$ cat src/rtl/tl_pkg.sv
// Shared definitions for the traffic-light intersection: phase encoding,
// lamp codes and default phase durations.
package tl_pkg;

  typedef enum logic [2:0] {
    IDLE  = 3'd0,
    AR_A  = 3'd1,
    NS_G  = 3'd2,
    NS_Y  = 3'd3,
    AR_B  = 3'd4,
    EW_G  = 3'd5,
    EW_Y  = 3'd6,
    NIGHT = 3'd7
  } state_t;

  // Lamp codes are {R,Y,G}.
  localparam logic [2:0] LAMP_R   = 3'b100;
  localparam logic [2:0] LAMP_Y   = 3'b010;
  localparam logic [2:0] LAMP_G   = 3'b001;
  localparam logic [2:0] LAMP_OFF = 3'b000;

  localparam int DEF_T_NS_G = 30;
  localparam int DEF_T_EW_G = 20;
  localparam int DEF_T_Y    = 3;
  localparam int DEF_T_RED  = 2;

  // A duration must fit the 6-bit timer load and be non-zero.
  function automatic bit dur_ok(input int d);
    return (d >= 1) && (d <= 63);
  endfunction

endpackage

$ cat src/rtl/tl_lamp_decode.sv
// Decodes the phase register and night blink bit into the lamp drives
// for both roads.
module tl_lamp_decode
  import tl_pkg::*;
(
  input  logic [2:0] state,
  input  logic       blink,
  output logic [2:0] light_ns,
  output logic [2:0] light_ew
);

  // NOTE: every output gets a default before the case so no path leaves it
  // unassigned; that is what keeps this block free of inferred latches.
  always_comb begin
    light_ns = LAMP_R;
    light_ew = LAMP_R;
    case (state_t'(state))
      NS_G:    light_ns = LAMP_G;
      NS_Y:    light_ns = LAMP_Y;
      EW_G:    light_ew = LAMP_G;
      EW_Y:    light_ew = LAMP_Y;
      NIGHT: begin
        light_ns = blink ? LAMP_Y : LAMP_OFF;
        light_ew = blink ? LAMP_Y : LAMP_OFF;
      end
      default: ;
    endcase
  end

endmodule

$ cat src/rtl/traffic_phase_ctrl.sv
// Phase sequencer for a two-road intersection. Steps through the light
// phases on the countdown timer's reload flag and loads its next duration.
module traffic_phase_ctrl
  import tl_pkg::*;
#(
  parameter int T_NS_G = DEF_T_NS_G,
  parameter int T_EW_G = DEF_T_EW_G,
  parameter int T_Y    = DEF_T_Y,
  parameter int T_RED  = DEF_T_RED
) (
  input  logic       clk,
  input  logic       rst_N,
  input  logic       run,
  input  logic       night_mode,
  input  logic       flag_re,
  output logic       timer_en,
  output logic [5:0] count_num,
  output logic [2:0] light_ns,
  output logic [2:0] light_ew,
  output logic [2:0] phase
);

  generate
    if (!(dur_ok(T_NS_G) && dur_ok(T_EW_G) && dur_ok(T_Y) && dur_ok(T_RED))) begin : g_bad_duration
      $error("traffic_phase_ctrl: every duration must lie in 1..63");
    end
  endgenerate

  localparam logic [5:0] CNT_NS_G = 6'(T_NS_G);
  localparam logic [5:0] CNT_EW_G = 6'(T_EW_G);
  localparam logic [5:0] CNT_Y    = 6'(T_Y);
  localparam logic [5:0] CNT_RED  = 6'(T_RED);

  state_t     state;
  state_t     state_nxt;
  logic       blink;
  logic       blink_nxt;
  logic [5:0] count_nxt;
  logic       advance;

  assign timer_en = state inside {AR_A, NS_G, NS_Y, AR_B, EW_G, EW_Y};
  assign advance  = timer_en & flag_re;
  assign phase    = 3'(state);

  always_comb begin
    state_nxt = state;
    if (night_mode) begin
      state_nxt = NIGHT;
    end else if (!run) begin
      state_nxt = IDLE;
    end else begin
      case (state)
        IDLE:    state_nxt = AR_A;
        NIGHT:   state_nxt = AR_A;
        AR_A:    if (advance) state_nxt = NS_G;
        NS_G:    if (advance) state_nxt = NS_Y;
        NS_Y:    if (advance) state_nxt = AR_B;
        AR_B:    if (advance) state_nxt = EW_G;
        EW_G:    if (advance) state_nxt = EW_Y;
        EW_Y:    if (advance) state_nxt = AR_A;
        default: state_nxt = IDLE;
      endcase
    end
  end

  // Blink restarts at 0 whenever NIGHT is entered, then toggles each clock.
  always_comb begin
    blink_nxt = 1'b0;
    if (state == NIGHT && state_nxt == NIGHT) blink_nxt = ~blink;
  end

  // Loaded from the next state so the timer sees the new duration before
  // its reload edge, one clock after the advance.
  always_comb begin
    count_nxt = CNT_RED;
    case (state_nxt)
      NS_G:    count_nxt = CNT_NS_G;
      NS_Y:    count_nxt = CNT_Y;
      EW_G:    count_nxt = CNT_EW_G;
      EW_Y:    count_nxt = CNT_Y;
      NIGHT:   count_nxt = 6'd0;
      default: count_nxt = CNT_RED;
    endcase
  end

  // NOTE: registers take non-blocking assignments so every flop samples the
  // pre-edge values regardless of statement order.
  always_ff @(posedge clk or negedge rst_N) begin
    if (!rst_N) begin
      state     <= IDLE;
      count_num <= CNT_RED;
      blink     <= 1'b0;
    end else begin
      state     <= state_nxt;
      count_num <= count_nxt;
      blink     <= blink_nxt;
    end
  end

  tl_lamp_decode u_lamp_decode (
    .state    (3'(state)),
    .blink    (blink),
    .light_ns (light_ns),
    .light_ew (light_ew)
  );

endmodule

$ cat config.mk
export PLATFORM = ihp-sg13g2
export DESIGN_NAME = traffic_phase_ctrl
export DESIGN_NICKNAME = d
export VERILOG_FILES = /design/src/rtl/tl_pkg.sv /design/src/rtl/tl_lamp_decode.sv /design/src/rtl/traffic_phase_ctrl.sv
export SDC_FILE = /design/constraint.sdc
export NUM_CORES = 1
export LEC_CHECK = 0
export BUFFER_PORTS_ARGS = -buffer_cell sg13g2_buf_2
export CAP_MARGIN = 20
export CORE_AREA = 18 18 81 84
export CTS_CLUSTER_SIZE = 7
export DETAILED_ROUTE_END_ITERATION = 16
export DIE_AREA = 0 0 99 102
export PLACE_DENSITY_LB_ADDON = 0.1
export RECOVER_POWER = 100
export SYNTH_ARGS = -nofsm -noshare
export SYNTH_HDL_FRONTEND = slang
export SYNTH_SLANG_ARGS = --single-unit
$ cat constraint.sdc
create_clock -name clk -period 1 [get_ports clk]
set_clock_uncertainty 0.15 [all_clocks]
set_input_delay 0.1 -clock clk [delete_from_list [all_inputs] [get_ports clk]]
set_output_delay 0.1 -clock clk [all_outputs]
set_load 0.1 [all_outputs]
# ---- Word-level counts from Yosys, hierarchy flattened
# Cells that the tools add are included.
dict set report word_totals {
  mem_bits_ro 0
  input_bits 5
  ff_bits 10
  ram_bits 0
  n_memories 0
  latch_bits 0
}
dict set report classes {
  div 0
  n_eq_ne 12
  multipliers 0
  shifts 0
  bitwise_logic 2
  n_mux 14
  addsub 0
  n_reduce_logical 5
  magnitude_cmp 0
}
# op count
set op_table {}
lappend op_table {{two-way mux 3 bit} 8}
lappend op_table {{== test 3 bit, second input constant} 7}
lappend op_table {{case mux 3 bit (7 select lines)} 1}
lappend op_table {{case mux 5 bit (4 select lines)} 1}
lappend op_table {{case mux 3 bit (3 select lines)} 2}
lappend op_table {{== test 3 x 2 -> 1 bit, second input constant} 4}
lappend op_table {{nonzero test 6 bit} 1}
lappend op_table {{OR reduction 2 bit} 2}
lappend op_table {{== test 3 x 1 -> 1 bit, second input constant} 1}
lappend op_table {{logical NOT 3 bit} 1}
lappend op_table {{two-way mux 2 bit} 1}
lappend op_table {{bitwise AND 1 bit} 1}
lappend op_table {{logical AND 1 bit} 1}
lappend op_table {{two-way mux 1 bit} 1}
lappend op_table {{inverter 1 bit} 1}

# ---- Depth between registers and ports, before layout
# Gate-level depths: netlist of the first run.
dict set report logic_depth {
  ltp_word 10
  ltp_mapped 4
}

# ---- By module
# Synthesis of the first run repeated with hierarchy kept, for this count alone.
dict set report hier_totals {
  hier_cells 66
  area_unflattened_um2 1052.2
}
# mod instances area_per_inst_um2 cells_per_inst seq_area_each_um2
set by_module_without_submodules {}
lappend by_module_without_submodules {traffic_phase_ctrl 1 950.6 55 391.9}
lappend by_module_without_submodules {tl_lamp_decode 1 101.6 11 0.0}

# ---- Least setup slack after synthesis of the first run
# Ideal clock, no wire load.
dict set report synth_timing {
  path_type {register -> output}
  from {register state[2] (netlist: phase[2])}
  to {output port light_ns[2]}
  path_buffers 1
  path_stages_with_launch 4
  setup_slack_ns -0.686
  required_time_ns 0.750
  t_arrival_ns 1.436
  path_cell_list {dfrbpq_1 > buf_8 > inv_1 > o21ai_1}
}
dict set report synth_between {
  elab_chain_cells 2
  elab_cells_between_ends 4
  cone_classes {eq/ne (3); mux (1)}
}
# element line_no
set synth_rtl {}
lappend synth_rtl {{from (decl)} traffic_phase_ctrl.sv:34} ;# state_t state;
lappend synth_rtl {{from (signal assigned)} traffic_phase_ctrl.sv:94} ;# state <= state_nxt;
lappend synth_rtl {{== test 3 bit or == test 3 x 2 -> 1 bit (tied branches)} tl_lamp_decode.sv:17} ;# case (state_t'(state))
lappend synth_rtl {{case mux 3 bit (3 select lines) (*)} tl_lamp_decode.sv:17}
lappend synth_rtl {{to (decl)} traffic_phase_ctrl.sv:18} ;# output logic [2:0] light_ns,
# Every way passes the cells marked *; elsewhere a longest branch is shown, timed or not.

# ---- Worst setup path in the final report of the first run
dict set report layout_timing {
  from {register state[2] (netlist: phase[2])}
  to {output port light_ns[0]}
}
# The elaborated chain is that of the path after synthesis.

==> results of run 1 <==
## registers in the layout (all words and copies together) (netlist names)
| signal | count |
|---|---|
| count_num | 4 |
| phase | 3 |
| blink | 1 |
## routing by layer
layer   part of all wire  vias up
Metal5                 0        -
Metal3              0.43       18
Metal1                 -      261
Metal2              0.51      231
Metal4             0.065        0
## where the power goes
group	internal (W)	switching [W]
clock	0.0000592	0.0000645
sequential	0.000450	0.0000132
combinational	0.000171	0.000244
total	0.000681	0.000322
## kinds of logic (layout without fill, tap and decap cells)
family,after synthesis,in the layout,synth area share
AND/OR/NAND/NOR,21,21,0.218
XOR/XNOR,1,1,0.0160
buffers and inverters,10,42,0.124
flip-flops,8,8,0.432
other,1,1,0.00800
AO/OA/AOI/OAI,15,15,0.162
multiplexers,2,2,0.0400
## stage by stage
stage	instances	TNS [ps]	utilization
final	90	-120	0.367
after global routing	90	-495	0.367
after CTS	88	-234	0.360
after detailed placement	81	0	0.328
after global placement	81	0	0.328
after floorplan	58	-1680	-
## worst max-delay path: cells and delay by family (launching register included)
family                 cells  cell delay [ps]
DFF                        1              230
and+or+nand+nor            2              190
buffers and inverters      2              200
## synth_stat cells
master | n | area, sq um
nor2_1 | 2 | 14.5
nand3b_1 | 1 | 12.7
mux2_1 | 2 | 36.3
nor2_2 | 1 | 10.9
and2_2 | 1 | 10.9
dfrbpq_1 | 8 | 392
o21ai_1 | 6 | 54.4
nor2b_1 | 3 | 27.2
xor2_1 | 1 | 14.5
a21o_1 | 1 | 12.7
buf_8 | 3 | 70.8
and4_1 | 1 | 14.5
nor2b_2 | 1 | 12.7
nand3_1 | 1 | 9.07
a21oi_1 | 4 | 36.3
and3_1 | 1 | 12.7
nand2_1 | 5 | 36.3
tielo | 1 | 7.26
inv_1 | 5 | 27.2
a22oi_1 | 4 | 43.4
or2_1 | 1 | 9.07
buf_1 | 2 | 14.5
and2_1 | 3 | 27.2
## worst min path at each step
stage	startpoint	slack, ps	cells after the start	end
after global routing	run	9	2	count_num[3]$_DFF_PN0_
after floorplan	night_mode	40	1	blink$_DFF_PN0_
after detailed placement	night_mode	130	2	phase[0]$_DFF_PN0_
after CTS	run	4	2	count_num[3]$_DFF_PN0_
final	run	10	2	count_num[3]$_DFF_PN0_
after global placement	night_mode	130	2	blink$_DFF_PN0_
## what timing repair did
action	in CTS	in global routing
endpoints found under the setup margin	8	11
resized for setup	8	3
setup buffers	3	2
endpoints found under the hold margin	2	0
hold buffers	1	0
pin swaps	2	3
## layout make-up
class	count	area, sq um
clock buffers	3	27.2
fillers	272	2540
inverters	5	34.5
multi-input cells	39	426
flip-flops and latches	8	399
tie cells	1	7.26
repair buffers	34	577
==> impl_metrics.tcl, run 1 <==
set metrics [dict create \
    r2r_slack_ps 40 \
    power_w 0.00100 \
    path_cells "buf_8 -> nor2b_2 -> nor2b_2 -> buf_16" \
    fin_crit_ps 1030 \
    min_path_type "in -> reg" \
    whs_ps 10.9 \
    r2r_end "count_num[3]$_DFF_PN0_" \
    layout_common_cells "14 x buf_2, 11 x buf_1, 6 x o21ai_1, 6 x buf_16" \
    leakagePower_nw 171 \
    io-pin-count 21 \
    ys_seq_area_frac 0.432 \
    period_share 1.03 \
    wirelength_mm 2.13 \
    cts_tree "built" \
    final_common_cell "buf_2" \
    rows 17 \
    worst_pin_slew_ps 235 \
    ys_ff_latch 8 \
    r2r-start "phase[0]$_DFF_PN0_" \
    synth_area_sq_um 907 \
    clkTransAtPathRegs_ps 40 \
    drt-pass1-iter-count 4 \
    vdd_drop_max_mv 1.74 \
    tap_cells 0 \
    gp_congestion 0.470 \
    antenna_found_initial 0 \
    ant_nets 0 \
    metal4WireLength_um 139 \
    yosysWarnings 1 \
    cp.required_ps 750 \
    rsz0062_at_grt "yes" \
    endpoint "light_ns[0]" \
    place_area_sq_um 1320 \
    drive_above_1_share 0.478 \
    cp-startpoint "phase[2]$_DFF_PN0_" \
    finalSetupViolations 5 \
    dp_hpwl_mm 1.66 \
    cpMaxStageDelayCell "dfrbpq_2" \
    cp_max_fo 7 \
    area_delta_synth_final_pct 62.2 \
    end_kind "output port" \
    numClockSinks 8 \
    maxSlewViolCount 0 \
    stdcell_area_sq_um 1470 \
    r2r_cells 4 \
    critPathMaxStageDelay_ps 230 \
    status "complete, but fails checks" \
    preCtsSetupSlack_ps 49.5 \
    drv_fanout 0 \
    initialDrtViolationCount 37 \
    cts_htree_levels 1 \
    cts_buffer_depth 2 \
    worstSkewPairLatency_ps 150 \
    p_per_area_nw_per_um2 681 \
    slew_headroom 0.906 \
    syn-instance-count 58 \
    core_area_sq_um 4010 \
    grt_pass1_wl_mm 3.23 \
    drt-metal2-wl_mm 1.08 \
    cts-root-buf "buf_2" \
    n_antenna_cell 0 \
    maxCapViolations 0 \
    start_kind "flip-flop" \
    violations "negative setup slack" \
    buffer_ports.inserted 19 \
    grtUsagemetal4 0 \
    initial_core_util 0.226 \
    grt.total_usage 0.0310 \
    crit_top_cell "nor2b_2" \
    vias 510 \
    dr_wl_metal3_um 910 \
    nets 97 \
    grt_max_degree 9 \
    die_w_um 99 \
    syn-num-nets 63 \
    route.detailed.drc 0 \
    grtUsagemetal2 0.0823 \
    avgSynthCellArea_sq_um 15.6 \
    clock.fmax_mhz 973 \
    worst_slack_ps -27.9 \
    cts_buffers 3 \
    synth_cell_type_count 23 \
    wl_per_cell_um 23.7 \
    grt-ovfl-total 0 \
    hold_viol_final 0 \
    die_y_um 102 \
    use_metal3 0.0453 \
    worstPathArrival_ps 780 \
    vias_per_cell 5.67 \
    top_usage_layer "Metal2" \
    die_area_sq_um 10100 \
    critPathKind "reg -> out" \
    grt_pass1_vias 497 \
]
Power figures use the tool's default switching activity.
==> run 2: changes to the inputs <==
--- a/config.mk
+++ b/config.mk
@@ -5,6 +5,7 @@
 export SDC_FILE = /design/constraint.sdc
 export NUM_CORES = 1
 export LEC_CHECK = 0
+export ABC_CLOCK_PERIOD_IN_PS = 1000
 export BUFFER_PORTS_ARGS = -buffer_cell sg13g2_buf_2
 export CAP_MARGIN = 20
 export CORE_AREA = 18 18 81 84
@@ -13,6 +14,7 @@
 export DIE_AREA = 0 0 99 102
 export PLACE_DENSITY_LB_ADDON = 0.1
 export RECOVER_POWER = 100
+export SETUP_SLACK_MARGIN = 0.02
 export SYNTH_ARGS = -nofsm -noshare
 export SYNTH_HDL_FRONTEND = slang
 export SYNTH_SLANG_ARGS = --single-unit
==> run 2 against run 1 <==
  * The flow still finishes with violations (negative setup slack)
  * Die area stayed put
  * Via count is 8.4% higher
  * Register-to-register slack barely moved
  * Worst hold slack improved by 100 ps
  * Total power rose by 5.2%
  * Clock-buffer cell count grew 1
  * Global-route usage rose by 0.41 points
  * First-iteration DRC count is 38% higher
  * Combinational power rose by 8.2%
  * Sequential power barely moved
  * Critical path depth unchanged
  * Utilization grew 3.0 points
  * Critical path type unchanged
  * Largest cell class unchanged
  * Largest power group unchanged
==> impl_metrics.tcl, run 2 (synthesis gave the netlist of run 1 again) <==
set metrics [dict create \
    vias_per_cell 5.53 \
    critPathKind "reg -> out" \
    rows 17 \
    worst_slack_ps -93.1 \
    place_area_sq_um 1360 \
    worstPathArrival_ps 840 \
    cts_htree_levels 1 \
    route.detailed.drc 0 \
    whs_ps 115 \
    cts_buffer_depth 2 \
    end_kind "output port" \
    die_area_sq_um 10100 \
    slew_headroom 0.910 \
    dp_hpwl_mm 1.63 \
    p_per_area_nw_per_um2 662 \
    cpMaxStageDelayCell "dfrbpq_2" \
    preCtsSetupSlack_ps 77.8 \
    n_antenna_cell 0 \
    initial_core_util 0.226 \
    maxCapViolations 0 \
    cts_buffers 3 \
    maxSlewViolCount 0 \
    cp_max_fo 6 \
    cts_tree "built" \
    die_w_um 99 \
    status "complete, but fails checks" \
    die_y_um 102 \
    io-pin-count 21 \
    crit_family "flip-flops" \
    grt_pass1_vias 562 \
    finalSetupViolations 7 \
    buffer_ports.inserted 19 \
    fillers 252 \
    gp_congestion 0.456 \
    critPathMaxStageDelay_ps 210 \
    worst_pin_slew_ps 226 \
    drv_fanout 0 \
    grt_pass1_wl_mm 3.73 \
    path_buf_inv 2 \
    initialDrtViolationCount 51 \
    core_area_sq_um 4010 \
    antenna_found_initial 0 \
    clock.fmax_mhz 915 \
    leakagePower_nw 167 \
    nets 106 \
    worstSkewPairLatency_ps 160 \
    wirelength_mm 2.31 \
    grt_max_degree 9 \
    wl_per_cell_um 23.1 \
    post-route-util 0.397 \
    cts-root-buf "buf_2" \
    cp.required_ps 750 \
    top_register "count_num" \
    fin_crit_ps 1090 \
    violations "negative setup slack" \
    vias 553 \
    hold_viol_final 0 \
    tap_cells 0 \
    rsz0062_at_grt "yes" \
    largest_reg_flops 4 \
    layout_common_cells "21 x buf_2, 12 x buf_1, 7 x buf_16" \
    area_delta_synth_final_pct 75.6 \
    stdcell_area_sq_um 1590 \
    clkTransAtPathRegs_ps 50 \
    final_common_cell "buf_2" \
    numClockSinks 8 \
    start_kind "flip-flop" \
    drive_above_1_share 0.500 \
    min_path_type "in -> reg" \
    path_cells "buf_2 -> or2_1 -> mux2_2 -> buf_16" \
    ant_nets 0 \
    grt-ovfl-total 0 \
    grt.total_usage 0.0350 \
    vdd_drop_max_mv 2.14 \
    period_share 1.09 \
    drt-pass1-iter-count 4 \
]
-- run 2: cell types whose count changed in the layout (fill, tap and decap cells not counted) --
cell / delta
buf_1: +1
buf_16: +1
buf_2: +7
buf_4: +1
buf_8: -1
dlygate4sd3_1: +1
inv_1: +1
inv_2: -1
-- run 2: worst min-delay path, delay by kind of cell --
kind	cells	cell delay (ps)
xor gates and xnor gates	1	110
buffers and inverters	1	90
AOI/OAI and AO/OA	1	50
and+or+nand+nor	1	40
-- run 2: path summary, 6_finish.rpt --
check                                   startpoint                endpoint  slack [ps]  cells past startpoint
worst max-delay path            phase[2]$_DFF_PN0_                timer_en         -90                      4
min in group asynchronous                    rst_N      phase[2]$_DFF_PN0_         140                      1
worst max register to register  phase[0]$_DFF_PN0_      phase[2]$_DFF_PN0_          50                      5
worst min register to register     blink$_DFF_PN0_         blink$_DFF_PN0_         200                      2
max in group asynchronous                    rst_N  count_num[0]$_DFF_PN0_         530                      1
worst min-delay path                       flag_re  count_num[0]$_DFF_PN0_         110                      4
-- run 2: per-stage QoR --
stage | instances | setup TNS, ps | power (W)
final | 100 | -368 | 0.00105
after global routing | 100 | -724 | 0.00110
after CTS | 100 | -348 | 0.00105
after detailed placement | 82 | 0 | 0.000866
after global placement | 82 | 0 | 0.000870
after floorplan | 58 | -1680 | 0.000721
-- run 2: what timing repair did --
item / CTS / global route
cloned: 0 / 0
setup buffers: 13 / 3
endpoints found under the hold margin: 5 / 0
endpoints found under the setup margin: 9 / 16
pin swaps: 5 / 6
resized for setup: 9 / 9
hold buffers: 2 / 0
-- run 2: power breakdown --
group	total [W]	switching [W]	internal, W
logic	0.000449	0.000254	0.000195
registers	0.000461	0.0000112	0.000450
clock network	0.000145	0.0000744	0.0000706
-- run 2: per-layer routing --
metal / part of all wire / track usage / routed length, um / vias up
Metal5: 0 / 0 / 0 / -
Metal4: 0.069 / 0.00235 / 159 / 0
Metal2: 0.54 / 0.0945 / 1240 / 243
Metal1: - / - / - / 280
Metal3: 0.40 / 0.0483 / 914 / 30
-- run 2: area by class of cell --
type	instances	area, sq um	share of cell area
Clock buffer	4	34.5	0.0216
Inverter	5	32.7	0.0205
Multi-Input combinational cell	39	426	0.268
Sequential cell	8	399	0.251
Tie cell	1	7.26	0.00456
Timing Repair Buffer	43	693	0.435
==> run 3: changes to the inputs <==
--- a/config.mk
+++ b/config.mk
@@ -5,6 +5,7 @@
 export SDC_FILE = /design/constraint.sdc
 export NUM_CORES = 1
 export LEC_CHECK = 0
+export ABC_AREA = 1
 export ABC_CLOCK_PERIOD_IN_PS = 1000
 export BUFFER_PORTS_ARGS = -buffer_cell sg13g2_buf_2
 export CAP_MARGIN = 20
==> run 3 against run 2 <==
  * The run still ends with negative setup slack unresolved
  * Critical path type unchanged
  * Worst hold slack lost 92 ps
  * Fmax grew 4.5%
  * Cell count shrank 4.0%
  * Sequential power grew 3%
  * Largest power group is now combinational logic
  * Wire length shrank 18%
  * Critical endpoint unchanged
==> impl_metrics.tcl, run 3 <==
set metrics [dict create \
    largest_reg_flops 4 \
    critPathMaxStageDelay_ps 240 \
    cts-root-buf "buf_2" \
    grt_max_degree 9 \
    vias 450 \
    rsz0062_at_grt "yes" \
    ys_ff_latch 8 \
    buffer_ports.inserted 19 \
    power_w 0.00109 \
    cts_buffer_depth 2 \
    min_path_cells 3 \
    syn-num-nets 66 \
    maxCapViolations 0 \
    syn-instance-count 61 \
    hold_viol_final 0 \
    cp_max_fo 5 \
    clkTransAtPathRegs_ps 50 \
    avgSynthCellArea_sq_um 14.6 \
    finalSetupViolations 10 \
    tap_cells 0 \
    vdd_drop_max_mv 3.01 \
    cpMaxStageDelayCell "dfrbpq_2" \
    r2r_cells 9 \
    n_antenna_cell 0 \
    clock.fmax_mhz 956 \
    core_area_sq_um 4010 \
    wirelength_mm 1.90 \
    initialDrtViolationCount 22 \
    die_y_um 102 \
    min_path_type "in -> reg" \
    fillers 253 \
    die_w_um 99 \
    stdcell_area_sq_um 1520 \
    dp_hpwl_mm 1.50 \
    wl_per_cell_um 19.7 \
    muxShareOfSynthArea 0 \
    io-pin-count 21 \
    cts_tree "built" \
    synth_area_leader_cell "dfrbpq_1" \
    gp_congestion 0.459 \
    violations "negative setup slack" \
    antenna_found_initial 0 \
    final_common_cell "buf_2" \
    nets 102 \
    synth-simple-area-share 0.276 \
    grt.total_usage 0.0288 \
    critPathKind "reg -> out" \
    grt_pass1_vias 509 \
    yosys-top-cells-area "dfrbpq_1 44%, nand2_1 9.0%, nand2_2 7.3%" \
    synth_comb_area_leader "simple AND/OR/NAND/NOR gates" \
    top_register "count_num" \
    p_per_area_nw_per_um2 719 \
    path_cells "nand2_2 -> buf_8 -> a21o_2 -> buf_16" \
    synth_common_cells "11 x nand2_1, 8 x dfrbpq_1, 8 x inv_1, 6 x nand2_2" \
    area_delta_synth_final_pct 70.8 \
    worst_pin_slew_ps 216 \
    status "complete, but fails checks" \
    drt-pass1-iter-count 4 \
    route.detailed.drc 0 \
    synth.most_common_cell "nand2_1" \
    initial_core_util 0.222 \
    place_area_sq_um 1290 \
    cp.required_ps 750 \
    period_share 1.05 \
    end_kind "output port" \
    drv_fanout 0 \
    numClockSinks 8 \
    synth_cell_type_count 20 \
    rows 17 \
    start_kind "flip-flop" \
    layout_common_cells "14 x buf_2, 10 x nand2_2, 10 x buf_1" \
    die_area_sq_um 10100 \
    grt-ovfl-total 0 \
    grt_pass1_wl_mm 3.21 \
    worstPathArrival_ps 800 \
    cts_htree_levels 1 \
    ys_seq_area_frac 0.441 \
    drive_above_1_share 0.583 \
    r2r_slack_ps -40 \
    ant_nets 0 \
    ys.flop_type "dfrbpq_1" \
    maxSlewViolCount 0 \
    yosysTopAreaCellShare 0.441 \
    synth-xor-area-share 0 \
    synth_area_sq_um 889 \
    yosysWarnings 1 \
    fin_crit_ps 1050 \
    cts_buffers 3 \
    worstSkewPairLatency_ps 150 \
    worst_slack_ps -46.4 \
    leakagePower_nw 172 \
    vias_per_cell 4.69 \
    synth_compound_area_frac 0.0959 \
    slew_headroom 0.914 \
]
## run 3: changes by cell type in the layout (fill, tap and decap cells not counted), sizes merged, moves of 3 or more
| cell | change |
|---|---|
| a22oi | -4 |
| and2 | -4 |
| buf | -6 |
| inv | +7 |
| nand2 | +12 |
| nor2b | -3 |
## run 3: metal layers
metal / routed length (um) / GRT usage / vias up
Metal4: 20 / 0 / 0
Metal1: - / - / 260
Metal3: 777 / 0.0420 / 4
Metal2: 1100 / 0.0766 / 186
Metal5: 0 / 0 / -
## run 3: layout make-up
type / instances / area [sq um] / share of cell area
Timing Repair Buffer: 35 / 613 / 0.404
Sequential cell: 8 / 399 / 0.263
Multi-Input combinational cell: 36 / 377 / 0.249
Inverter: 12 / 87.1 / 0.0573
Clock buffer: 4 / 34.5 / 0.0227
Tie cell: 1 / 7.26 / 0.00478
## run 3: where the power goes
part / switching (W) / internal, W / total, W
Combinational: 0.000296 / 0.000183 / 0.000479
Sequential: 0.0000135 / 0.000461 / 0.000475
Clock: 0.0000680 / 0.0000704 / 0.000139
## run 3: worst paths after layout
path | start | to
setup / recovery | phase[2]$_DFF_PN0_ | timer_en
hold / removal | run | phase[2]$_DFF_PN0_
setup reg to reg | phase[0]$_DFF_PN0_ | count_num[2]$_DFF_PN0_
hold reg to reg | blink$_DFF_PN0_ | blink$_DFF_PN0_
max in group asynchronous | rst_N | blink$_DFF_PN0_
min in group asynchronous | rst_N | count_num[2]$_DFF_PN0_
## run 3: repair_timing
item | in CTS | in global routing
hold buffers | 0 | 0
endpoints found under the setup margin | 10 | 15
resized for setup | 10 | 11
pin swaps | 5 | 9
setup buffers | 7 | 4
## run 3: kinds of logic (layout without fill, tap and decap cells)
family                 Yosys count  after routing
AO/OA/AOI/OAI                    9              9
buffers and inverters           16             51
flip-flops                       8              8
other                            1              1
AND/OR/NAND/NOR                 27             27
## run 3: metrics by stage
step	util	std cells	hold WS, ps	worst slack, ps	setup TNS, ps
floorplan	-	61	47.0	-447	-2350
global placement	0.322	82	110	14.1	0
detailed placement	0.322	82	108	10.7	0
CTS	0.358	93	20.8	-52.0	-290
global route	0.379	96	25.8	-118	-968
finish	0.379	96	22.9	-46.4	-271
## run 3: worst max-delay path, delay by kind of cell (launching register included)
family                 cells  cell delay, ps
AO/OA/AOI/OAI              1             150
AND/OR/NAND/NOR            1              80
buffers and inverters      2             190
flip-flops                 1             240
